## src/rtl/rr_arbiter4.sv

```systemverilog
`default_nettype none
// ============================================================================
// Module   : rr_arbiter4
// Purpose  : 4-way round-robin arbiter with per-owner hold limit and enable.
// Revision : 1.0 - initial release
// ============================================================================

module rr_arbiter4 #(
    parameter int unsigned MAX_HOLD = 4
) (
    input  logic       clk,
    input  logic       reset_n,
    input  logic       en,
    input  logic [3:0] req,
    output logic [3:0] grant,
    output logic [1:0] grant_idx,
    output logic       grant_valid
);

    localparam logic [3:0] C_MAX_HOLD = 4'(MAX_HOLD);

    typedef enum logic [0:0] {
        ST_IDLE = 1'b0,
        ST_BUSY = 1'b1
    } state_t;

    state_t     state_q, state_d;
    logic [1:0] ptr_q,   ptr_d;
    logic [3:0] cnt_q,   cnt_d;
    logic [1:0] idx_q,   idx_d;
    logic       valid_q, valid_d;
    logic [3:0] grant_q, grant_d;

    logic [1:0] w_base;
    logic [1:0] w_cand;
    logic [1:0] w_win;
    logic       w_found;
    logic       w_any;

    // In BUSY the only arbitration that matters is on release, which starts
    // just past the current owner; in IDLE it starts at the stored pointer.
    always_comb begin
        w_base = (state_q == ST_BUSY) ? (idx_q + 2'd1) : ptr_q;
    end

    always_comb begin
        w_win   = 2'd0;
        w_cand  = 2'd0;
        w_found = 1'b0;
        for (int k = 0; k < 4; k++) begin
            w_cand = w_base + 2'(k);
            if (!w_found && req[w_cand]) begin
                w_win   = w_cand;
                w_found = 1'b1;
            end
        end
    end

    assign w_any = |req;

    always_comb begin
        state_d = state_q;
        ptr_d   = ptr_q;
        cnt_d   = cnt_q;
        idx_d   = idx_q;
        valid_d = valid_q;

        case (state_q)
            ST_IDLE: begin
                if (en && w_any) begin
                    state_d = ST_BUSY;
                    idx_d   = w_win;
                    cnt_d   = 4'd1;
                    valid_d = 1'b1;
                end else begin
                    idx_d   = 2'd0;
                    cnt_d   = 4'd0;
                    valid_d = 1'b0;
                end
            end

            ST_BUSY: begin
                if (!en) begin
                    state_d = ST_IDLE;
                    ptr_d   = idx_q + 2'd1;
                    idx_d   = 2'd0;
                    cnt_d   = 4'd0;
                    valid_d = 1'b0;
                end else if (req[idx_q] && (cnt_q < C_MAX_HOLD)) begin
                    cnt_d = cnt_q + 4'd1;
                end else begin
                    // Release; re-arbitrate on the same edge so there is no bubble.
                    ptr_d = idx_q + 2'd1;
                    if (w_any) begin
                        idx_d   = w_win;
                        cnt_d   = 4'd1;
                        valid_d = 1'b1;
                    end else begin
                        state_d = ST_IDLE;
                        idx_d   = 2'd0;
                        cnt_d   = 4'd0;
                        valid_d = 1'b0;
                    end
                end
            end

            default: begin
                state_d = ST_IDLE;
                idx_d   = 2'd0;
                cnt_d   = 4'd0;
                valid_d = 1'b0;
            end
        endcase

        grant_d = valid_d ? (4'b0001 << idx_d) : 4'b0000;
    end

    always_ff @(posedge clk or negedge reset_n) begin
        if (!reset_n) begin
            state_q <= ST_IDLE;
            ptr_q   <= 2'd0;
            cnt_q   <= 4'd0;
            idx_q   <= 2'd0;
            valid_q <= 1'b0;
            grant_q <= 4'b0000;
        end else begin
            state_q <= state_d;
            ptr_q   <= ptr_d;
            cnt_q   <= cnt_d;
            idx_q   <= idx_d;
            valid_q <= valid_d;
            grant_q <= grant_d;
        end
    end

    assign grant       = grant_q;
    assign grant_idx   = idx_q;
    assign grant_valid = valid_q;

endmodule

`default_nettype wire

```

## config.mk

```make
export PLATFORM = asap7
export DESIGN_NAME = rr_arbiter4
export DESIGN_NICKNAME = d
export VERILOG_FILES = /design/src/rtl/rr_arbiter4.sv
export SDC_FILE = /design/constraint.sdc
export NUM_CORES = 1
export LEC_CHECK = 0
export BUFFER_PORTS_ARGS = -buffer_cell BUFx2_ASAP7_75t_R
export CAP_MARGIN = 20
export CORE_UTILIZATION = 33
export CORNER = TC
export CTS_CLUSTER_DIAMETER = 8
export CTS_CLUSTER_SIZE = 20
export DETAILED_ROUTE_END_ITERATION = 8
export SLEW_MARGIN = 20
export SYNTH_ARGS = -nofsm -noshare
export SYNTH_HDL_FRONTEND = slang
export SYNTH_SLANG_ARGS = --single-unit
```

## constraint.sdc

```tcl
# times in ps, capacitances in fF
create_clock -name clk -period 270 [get_ports clk]
set_input_delay 54 -clock clk [delete_from_list [all_inputs] [get_ports clk]]
set_output_delay 54 -clock clk [all_outputs]
set_load 1 [all_outputs]
```

==> results.py, run 1 <==
metrics = {
    "clocking": {
        "clock_latency_ps": 41,
        "cts_buffer_depth": 2,
        "cts-root-buf": "BUFx2",
        "cts_tree": "done",
        "cts_inserted_buffers": 3,
        "h-tree-depth": 1,
        "hold_buffers": 0,
        "cts.sink_count": 13,
        "cts.reportedPaths.clkPinSlew_ps": 22,
    },
    "power": {
        "powerDensity_nw_per_um2": 11800,
        "vdd.ir_drop.worst_mv": 2.41,
        "leakage_nw": 12.8,
    },
    "die": {
        "fp.dieH_um": 8.10,
        "die_area_um2": 65.6,
        "rows": 22,
        "core_um2": 35.9,
        "die_w_um": 8.10,
        "top_level_ports": 14,
        "start_util_pct": 34.2,
    },
    "place": {
        "place_area_um2": 16.8,
        "routabilityCongestion": 0.493,
        "io_buffer_count": 13,
        "pre_cts_ws_ps": -33.2,
        "hpwl_um": 201,
    },
    "drt": {
        "dr_wl_m3_um": 127,
        "vias": 987,
        "wl_per_cell_um": 1.36,
        "drtIter0Drc": 12,
        "drt_pass1_iterations": 2,
        "drc": 0,
        "viasPerCell": 5.39,
        "finalWirelength_um": 248,
        "wl_m4_um": 19,
        "drtAntennaViolNets": 0,
        "m2_length_um": 90,
    },
    "synthesis": {
        "synth_cell_types": 30,
        "synth_area_per_cell_um2": 0.137,
        "synthTopCellsByArea": "DFFASRHQNx1, OA21x2, INVx1",
        "synth_warnings": 1,
        "postSynthCellCount": 90,
        "yosysTopAreaCell": "DFFASRHQNx1",
        "synth_area_um2": 12.3,
        "seq_area_frac_synth_pct": 40.1,
        "yosys.area.top_type_share_pct": 40.1,
        "synth_seq_cells": 13,
    },
    "setup_path": {
        "arrival_ps": 329,
        "crit_path_end_kind": "flip-flop",
        "crit_path_frequent_cell": "OA211x2",
        "r2r-end": "grant[3]",
        "crit_path_max_incr_delay_ps": 63,
        "cp-start-kind": "flip-flop",
        "critical_path_required_ps": 296,
        "reg2regPathDepth": 8,
        "startpoint": "grant_idx[0]",
        "path_cells": "BUFx6f > XOR2x2 > OA211x2 > OA211x2 > OR4x1 > OA22x2 > INVx4 > AND3x4",
        "path_class": "flip-flop to flip-flop",
        "r2r-start": "grant_idx[0]",
        "cp_slowest_cell": "DFFASRHQNx1",
        "r2r_slack_ps": -32,
        "cp_max_fo": 4,
    },
    "sta": {
        "worstMarginPinSlew_ps": 57.1,
        "max_slew_margin_pct": 82.1,
        "fmax_mhz": 3310,
        "hold_viol": 0,
        "final.setup.tns_ps": -150,
        "fin_skew_ps": 2.70,
        "rsz0062_at_grt": "yes",
        "setup_violations": 6,
        "finalWorstSetupSlack_ps": -32.3,
        "drv_slew": 0,
        "finalCritPeriodShare_pct": 112,
        "fin_crit_ps": 302,
    },
    "global_route": {
        "grt_pass1_wl_um": 420,
        "grt_pass1_vias": 962,
        "grt-ovfl-total": 0,
        "grtUsageTotal_pct": 4.94,
        "grt_max_degree": 14,
    },
    "finish": {
        "fin_area_um2": 17.5,
        "final_common_cell": "BUFx3",
        "drive_gt1_share_pct": 46.8,
        "nFillCells": 204,
        "final_nets": 147,
        "final_cell_mix": "BUFx3, BUFx2, INVx1",
        "num_antenna_cells": 0,
        "area_delta_synth_final_pct": 42.6,
    },
    "run_status": {
        "violations": "negative setup slack",
        "status": "complete, but fails checks",
    },
    "min_path": {
        "min_path_type": "primary input to async pin",
    },
    "flow_run": {
        "cap_violations": 0,
    },
}
[cell families after synthesis]
group	synth area share (%)
other	0.356
AOI/OAI and AO/OA	21.1
xor gates and xnor gates	2.61
DFF	40.1
and+or+nand+nor	26.5
buffers and inverters	9.37
[per-stage QoR]
step                std cells  hold slack [ps]  power, mW  util (%)
floorplan                 102             32.8      0.129         -
global placement          177             60.4      0.167      46.8
detailed placement        177             61.0      0.168      46.8
CTS                       183             11.1      0.205      48.3
global route              183             9.13      0.215      48.8
finish                    183             10.5      0.207      48.8
[layout make-up]
type	count	area, um^2	area share [%]
multi-input cells	55	6.31	36.0
flip-flops and latches	13	4.93	28.1
repair buffers	36	3.25	18.6
well taps	44	1.28	7.32
inverters	18	0.889	5.07
tie cells	13	0.569	3.24
clock buffers	4	0.292	1.66
[worst max path at each step]
| stage | endpoint | slack (ps) |
|---|---|---|
| floorplan | grant[3] | -28 |
| global placement | grant[3] | -30 |
| detailed placement | grant[3] | -33 |
| CTS | grant[3] | -32 |
| global route | grant[3] | -37 |
| finish | grant[3] | -32 |
[metal layers]
metal / global-route usage [%] / part of all wire [%] / vias up
M6: 0 / 0 / 0
M3: 10.4 / 51 / 50
M7: 0 / 0 / -
M5: 1.64 / 4.0 / 0
M4: 2.12 / 7.7 / 11
M1: - / - / 391
M2: 9.93 / 36 / 535
[critical path: cells and delay by family, from the launching register on]
family,cells,cell delay (ps)
simple gates,2,60
compound gates,3,98
buf+inv,2,34
xor+xnor,1,31
flops,1,63
[sequential cells by signal, indices dropped and copies added, names as in the netlist]
name         cells
grant            4
cnt_q            3
grant_valid      1
grant_idx        2
ptr_q            2
state_q          1
[synthesized netlist by cell type (all sizes together)]
library cell   n
OA211          3
AND2           4
OAI21          2
NAND3          1
AO32           1
AO211          2
BUF            3
OA22           1
AO21           3
AO22           1
AOI211         1
OR3            6
AND3           5
AND5           2
DFFASRHQN     13
OA21           7
AND4           3
TIEHI          1
INV           18
XOR2           2
OR4            1
NOR3           2
NOR2           1
OR2            1
NAND2          6
[power breakdown]
| part | internal [mW] | switching, mW |
|---|---|---|
| clock | 0.0150 | 0.0174 |
| sequential | 0.0535 | 0.00550 |
| combinational | 0.0646 | 0.0509 |
| total | 0.133 | 0.0737 |
[timing repair]
item / 4_1_cts / 5_1_grt
setup buffers: 2 / 0
resized for setup: 1 / 6
pin swaps: 7 / 7
endpoints found under the setup margin: 6 / 8
Power figures use the tool's default switching activity.
==> run 2: changes to the inputs <==
--- a/config.mk
+++ b/config.mk
@@ -7,6 +7,7 @@
 export LEC_CHECK = 0
 export BUFFER_PORTS_ARGS = -buffer_cell BUFx2_ASAP7_75t_R
 export CAP_MARGIN = 20
+export CORE_MARGIN = 1.2
 export CORE_UTILIZATION = 33
 export CORNER = TC
 export CTS_CLUSTER_DIAMETER = 8
==> run 2 against run 1 <==
  * The flow still finishes with violations (negative setup slack)
  * Final cell count increased by 1.1%
  * First-iteration DRC count increased by 100%
  * Setup slack improved by 5.4 ps
  * Register-to-register slack improved by 5 ps
  * Wire length increased by 7.7%
  * Critical path depth decreased by 1
  * Global-route usage about the same
  * Die area increased by 10%
  * Critical path type unchanged
==> results.py, run 2 (synthesized netlist as in run 1, its figures left out) <==
metrics = {
    "setup_path": {
        "r2r-end": "grant[3]",
        "cp_max_fo": 3,
        "r2r_slack_ps": -27,
        "cp-start-kind": "flip-flop",
        "r2r-start": "grant_idx[1]",
        "critical_path_required_ps": 297,
        "arrival_ps": 324,
        "reg2regPathDepth": 7,
        "crit_path_end_kind": "flip-flop",
        "path_class": "flip-flop to flip-flop",
    },
    "finish": {
        "fin_area_um2": 17.6,
        "area_delta_synth_final_pct": 43.1,
        "final_cell_mix": "BUFx3, BUFx2, INVx1",
        "nFillCells": 193,
        "drive_gt1_share_pct": 47.5,
        "regArea_um2": 4.93,
        "multi_input_area_um2": 6.17,
        "layout.cells.non_filler": 185,
        "largest_reg_flops": 4,
        "final_nets": 149,
        "final_common_cell": "BUFx3",
        "num_antenna_cells": 0,
    },
    "sta": {
        "rsz0062_at_grt": "yes",
        "max_slew_margin_pct": 81.4,
        "fmax_mhz": 3370,
        "drv_slew": 0,
        "fin_skew_ps": 3.13,
        "finalWorstSetupSlack_ps": -26.9,
        "worstMarginPinSlew_ps": 59.4,
        "setup_violations": 6,
        "hold_viol": 0,
        "final.setup.tns_ps": -103,
        "fin_crit_ps": 297,
        "finalCritPeriodShare_pct": 110,
    },
    "global_route": {
        "grt_pass1_wl_um": 434,
        "grt_pass1_vias": 999,
        "grtUsageTotal_pct": 4.92,
        "grt_max_degree": 14,
        "grt-ovfl-total": 0,
    },
    "die": {
        "fp.dieH_um": 8.50,
        "die_area_um2": 72.3,
        "die_w_um": 8.50,
        "rows": 22,
        "start_util_pct": 34.2,
        "top_level_ports": 14,
        "core_um2": 35.9,
    },
    "drt": {
        "wl_per_cell_um": 1.44,
        "finalWirelength_um": 267,
        "drtIter0Drc": 24,
        "vias": 1009,
        "drt_pass1_iterations": 2,
        "viasPerCell": 5.45,
        "drc": 0,
        "drtAntennaViolNets": 0,
    },
    "place": {
        "routabilityCongestion": 0.490,
        "place_area_um2": 16.6,
        "hpwl_um": 208,
        "io_buffer_count": 13,
        "dp.cells": 177,
    },
    "run_status": {
        "violations": "negative setup slack",
        "status": "complete, but fails checks",
    },
    "clocking": {
        "cts-root-buf": "BUFx2",
        "cts_buffer_depth": 2,
        "h-tree-depth": 1,
        "cts_inserted_buffers": 3,
        "cts.sink_count": 13,
        "cts.reportedPaths.clkPinSlew_ps": 27,
        "cts_tree": "done",
        "clock_latency_ps": 43,
    },
    "power": {
        "powerDensity_nw_per_um2": 12500,
        "leakage_nw": 12.8,
        "vdd.ir_drop.worst_mv": 2.85,
    },
    "flow_run": {
        "cap_violations": 0,
    },
    "min_path": {
        "min_path_type": "primary input to async pin",
    },
}
-- run 2: cell count changes in the layout (fill, tap and decap cells not counted), sizes merged --
| cell | change |
|---|---|
| BUF | +2 |
-- run 2: power by group --
part           internal, mW  switching (mW)  total [mW]
Sequential           0.0534         0.00567      0.0591
Combinational        0.0627          0.0503       0.113
Clock                0.0269          0.0206      0.0475
Total                 0.143          0.0765       0.220
-- run 2: worst max path at each step --
stage / slack [ps] / start / to / cells past startpoint
after floorplan: -28 / grant_idx[0] / grant[3] / 8
after global placement: -19 / state_q / grant[3] / 7
after detailed placement: -21 / grant_idx[0] / grant[3] / 8
after CTS: -26 / grant_idx[1] / grant[3] / 7
after global routing: -31 / state_q / grant[3] / 7
final: -27 / grant_idx[1] / grant[3] / 7
-- run 2: metal layers --
layer | GRT usage [%] | wire length [um] | vias up
M1 | - | - | 395
M2 | 9.99 | 94 | 551
M3 | 10.3 | 141 | 48
M4 | 1.60 | 19 | 15
M5 | 2.04 | 12 | 0
M6 | 0 | 0 | 0
M7 | 0 | 0 | -
-- run 2: area by class of cell --
type                       instances  share of cell area, %
multi-input combinational         55                   35.1
clock buffer                       4                   2.40
sequential                        13                   28.0
tap                               44                   7.30
timing repair buffer              38                   18.8
tie                               13                   3.23
inverter                          18                   5.14
-- run 2: metrics by stage --
stage	hold slack, ps	power, mW	utilization [%]	setup WS, ps
2_1_floorplan	32.8	0.129	-	-27.6
3_3_place_gp	60.3	0.165	46.3	-18.6
3_5_place_dp	61.1	0.166	46.3	-21.3
4_1_cts	9.31	0.217	48.5	-26.2
5_1_grt	8.10	0.227	48.9	-31.1
6_report	8.74	0.220	48.9	-26.9
-- run 2: critical path, stage by stage, from the launching register on --
cell	delay, ps
DFFASRHQNx1	70
XOR2x2	38
OA211x2	33
OA211x2	32
OR4x1	36
OA22x2	33
INVx4	12
AND3x4	25
-- run 2: what timing repair did --
item / in CTS / in global routing
setup endpoints to repair: 8 / 8
setup buffers: 3 / 1
gates resized for setup: 4 / 1
hold buffers: 0 / 0
pin swaps: 13 / 3
==> run 3: changes to the inputs <==
--- a/config.mk
+++ b/config.mk
@@ -7,12 +7,15 @@
 export LEC_CHECK = 0
 export BUFFER_PORTS_ARGS = -buffer_cell BUFx2_ASAP7_75t_R
 export CAP_MARGIN = 20
+export CELL_PAD_IN_SITES_DETAIL_PLACEMENT = 1
+export CELL_PAD_IN_SITES_GLOBAL_PLACEMENT = 1
 export CORE_MARGIN = 1.2
-export CORE_UTILIZATION = 33
+export CORE_UTILIZATION = 40
 export CORNER = TC
 export CTS_CLUSTER_DIAMETER = 8
 export CTS_CLUSTER_SIZE = 20
 export DETAILED_ROUTE_END_ITERATION = 8
+export PLACE_DENSITY_LB_ADDON = 0.1
 export SLEW_MARGIN = 20
 export SYNTH_ARGS = -nofsm -noshare
 export SYNTH_HDL_FRONTEND = slang
==> run 3 against run 2 <==
  * The run still ends with negative setup slack unresolved
  * Wire length increased by 3.0%
  * Register-to-register slack improved by 2 ps
  * Maximum frequency rose by 0.58%
  * Clock power decreased by 3%
  * Sequential power grew 1%
  * First-iteration DRC count is 46% higher
  * Setup slack gained 1.7 ps
  * Flip-flop and latch count is the same
  * Die area fell by 13%
  * Critical path type unchanged
  * Largest power group unchanged
==> results.py, run 3 (synthesized netlist as in run 1, its figures left out) <==
metrics = {
    "sta": {
        "max_slew_margin_pct": 82.2,
        "rsz0062_at_grt": "yes",
        "worstMarginPinSlew_ps": 56.9,
        "drv_slew": 0,
        "final.setup.tns_ps": -72.8,
        "setup_violations": 7,
        "whs_ps": 8.67,
        "finalCritPeriodShare_pct": 109,
        "fin_skew_ps": 3.35,
        "hold_viol": 0,
        "finalWorstSetupSlack_ps": -25.2,
        "fmax_mhz": 3390,
        "fin_crit_ps": 295,
    },
    "place": {
        "pre_cts_ws_ps": -21.4,
        "routabilityCongestion": 0.470,
        "hpwl_um": 229,
        "io_buffer_count": 13,
        "place_area_um2": 16.3,
    },
    "drt": {
        "viasPerCell": 5.69,
        "drtIter0Drc": 35,
        "drtAntennaViolNets": 0,
        "wl_m4_um": 19,
        "m2_length_um": 95,
        "drt_pass1_iterations": 2,
        "finalWirelength_um": 275,
        "vias": 1001,
        "drc": 0,
        "dr_wl_m3_um": 149,
        "wl_per_cell_um": 1.56,
    },
    "die": {
        "die_w_um": 7.94,
        "rows": 19,
        "start_util_pct": 43.9,
        "core_um2": 28.0,
        "fp.dieH_um": 7.94,
        "top_level_ports": 14,
        "die_area_um2": 63.1,
    },
    "clocking": {
        "clock_latency_ps": 42,
        "hold_buffers": 0,
        "cts_buffer_depth": 2,
        "cts-root-buf": "BUFx2",
        "h-tree-depth": 1,
        "cts.reportedPaths.clkPinSlew_ps": 25,
        "cts_inserted_buffers": 3,
        "cts.sink_count": 13,
        "cts_tree": "done",
    },
    "setup_path": {
        "path_class": "flip-flop to flip-flop",
        "cp-start-kind": "flip-flop",
        "reg2regPathDepth": 7,
        "r2r-start": "grant_idx[1]",
        "arrival_ps": 322,
        "crit_path_end_kind": "flip-flop",
        "r2r-end": "grant[3]",
        "r2r_slack_ps": -25,
        "cp_max_fo": 4,
        "critical_path_required_ps": 296,
    },
    "finish": {
        "final_cell_mix": "BUFx3, BUFx2, INVx1",
        "largest_reg_flops": 4,
        "final_nets": 146,
        "num_antenna_cells": 0,
        "final_common_cell": "BUFx3",
        "fin_area_um2": 17.1,
        "drive_gt1_share_pct": 47.8,
        "fin_util_pct": 61.1,
        "area_delta_synth_final_pct": 39.1,
    },
    "global_route": {
        "grt_pass1_wl_um": 475,
        "grt-ovfl-total": 0,
        "grt_pass1_vias": 1029,
        "grtUsageTotal_pct": 6.23,
        "grt_max_degree": 14,
    },
    "power": {
        "vdd.ir_drop.worst_mv": 4.49,
        "powerDensity_nw_per_um2": 12400,
        "leakage_nw": 12.2,
    },
    "run_status": {
        "violations": "negative setup slack",
        "status": "complete, but fails checks",
    },
    "flow_run": {
        "cap_violations": 0,
    },
    "min_path": {
        "min_path_type": "primary input to async pin",
    },
}
[run 3: worst max-delay path by stage]
stage | startpoint | to
finish | grant_idx[1] | grant[3]
global route | state_q | grant[3]
CTS | grant_idx[1] | grant[3]
detailed placement | grant_idx[0] | grant[3]
global placement | state_q | grant[3]
floorplan | grant_idx[0] | grant[3]
[run 3: critical path: stages, from the launching register on]
cell and delay, ps:
DFFASRHQNx1 69, XOR2x2 39, OA211x2 33, OA211x2 33, OR4x1 36, OA22x2 33
INVx4 12, AND3x4 25
[run 3: cell type report]
cell class / count / area, um^2
multi-input combinational: 55 / 6.25
sequential: 13 / 4.93
clock buffer: 4 / 0.423
timing repair buffer: 35 / 2.96
tie: 13 / 0.569
tap: 38 / 1.11
inverter: 18 / 0.860
fill: 219 / 10.9
[run 3: power breakdown]
group | leakage (nW) | total (mW) | switching [mW] | internal, mW
Clock | 0.512 | 0.0459 | 0.0191 | 0.0268
Combinational | 9.61 | 0.106 | 0.0488 | 0.0571
Sequential | 2.10 | 0.0598 | 0.00635 | 0.0534
Total | 12.2 | 0.212 | 0.0742 | 0.137
[run 3: what timing repair did]
| action | 4_1_cts | 5_1_grt |
|---|---|---|
| setup buffers | 3 | 0 |
| endpoints found under the setup margin | 8 | 10 |
| resized for setup | 3 | 2 |
| hold endpoints to repair | 0 | 0 |
| pin swaps | 8 | 6 |
[run 3: per-layer routing]
layer / share of wire, % / track usage, %
M5: 4.0 / 1.75
M6: 0 / 0
M3: 54 / 13.3
M2: 35 / 12.8
M7: 0 / 0
M4: 6.9 / 2.25
[run 3: per-stage QoR]
step | std cells | power, mW
finish | 176 | 0.212
global route | 176 | 0.222
CTS | 176 | 0.212
detailed placement | 169 | 0.162
global placement | 169 | 0.160
floorplan | 102 | 0.129
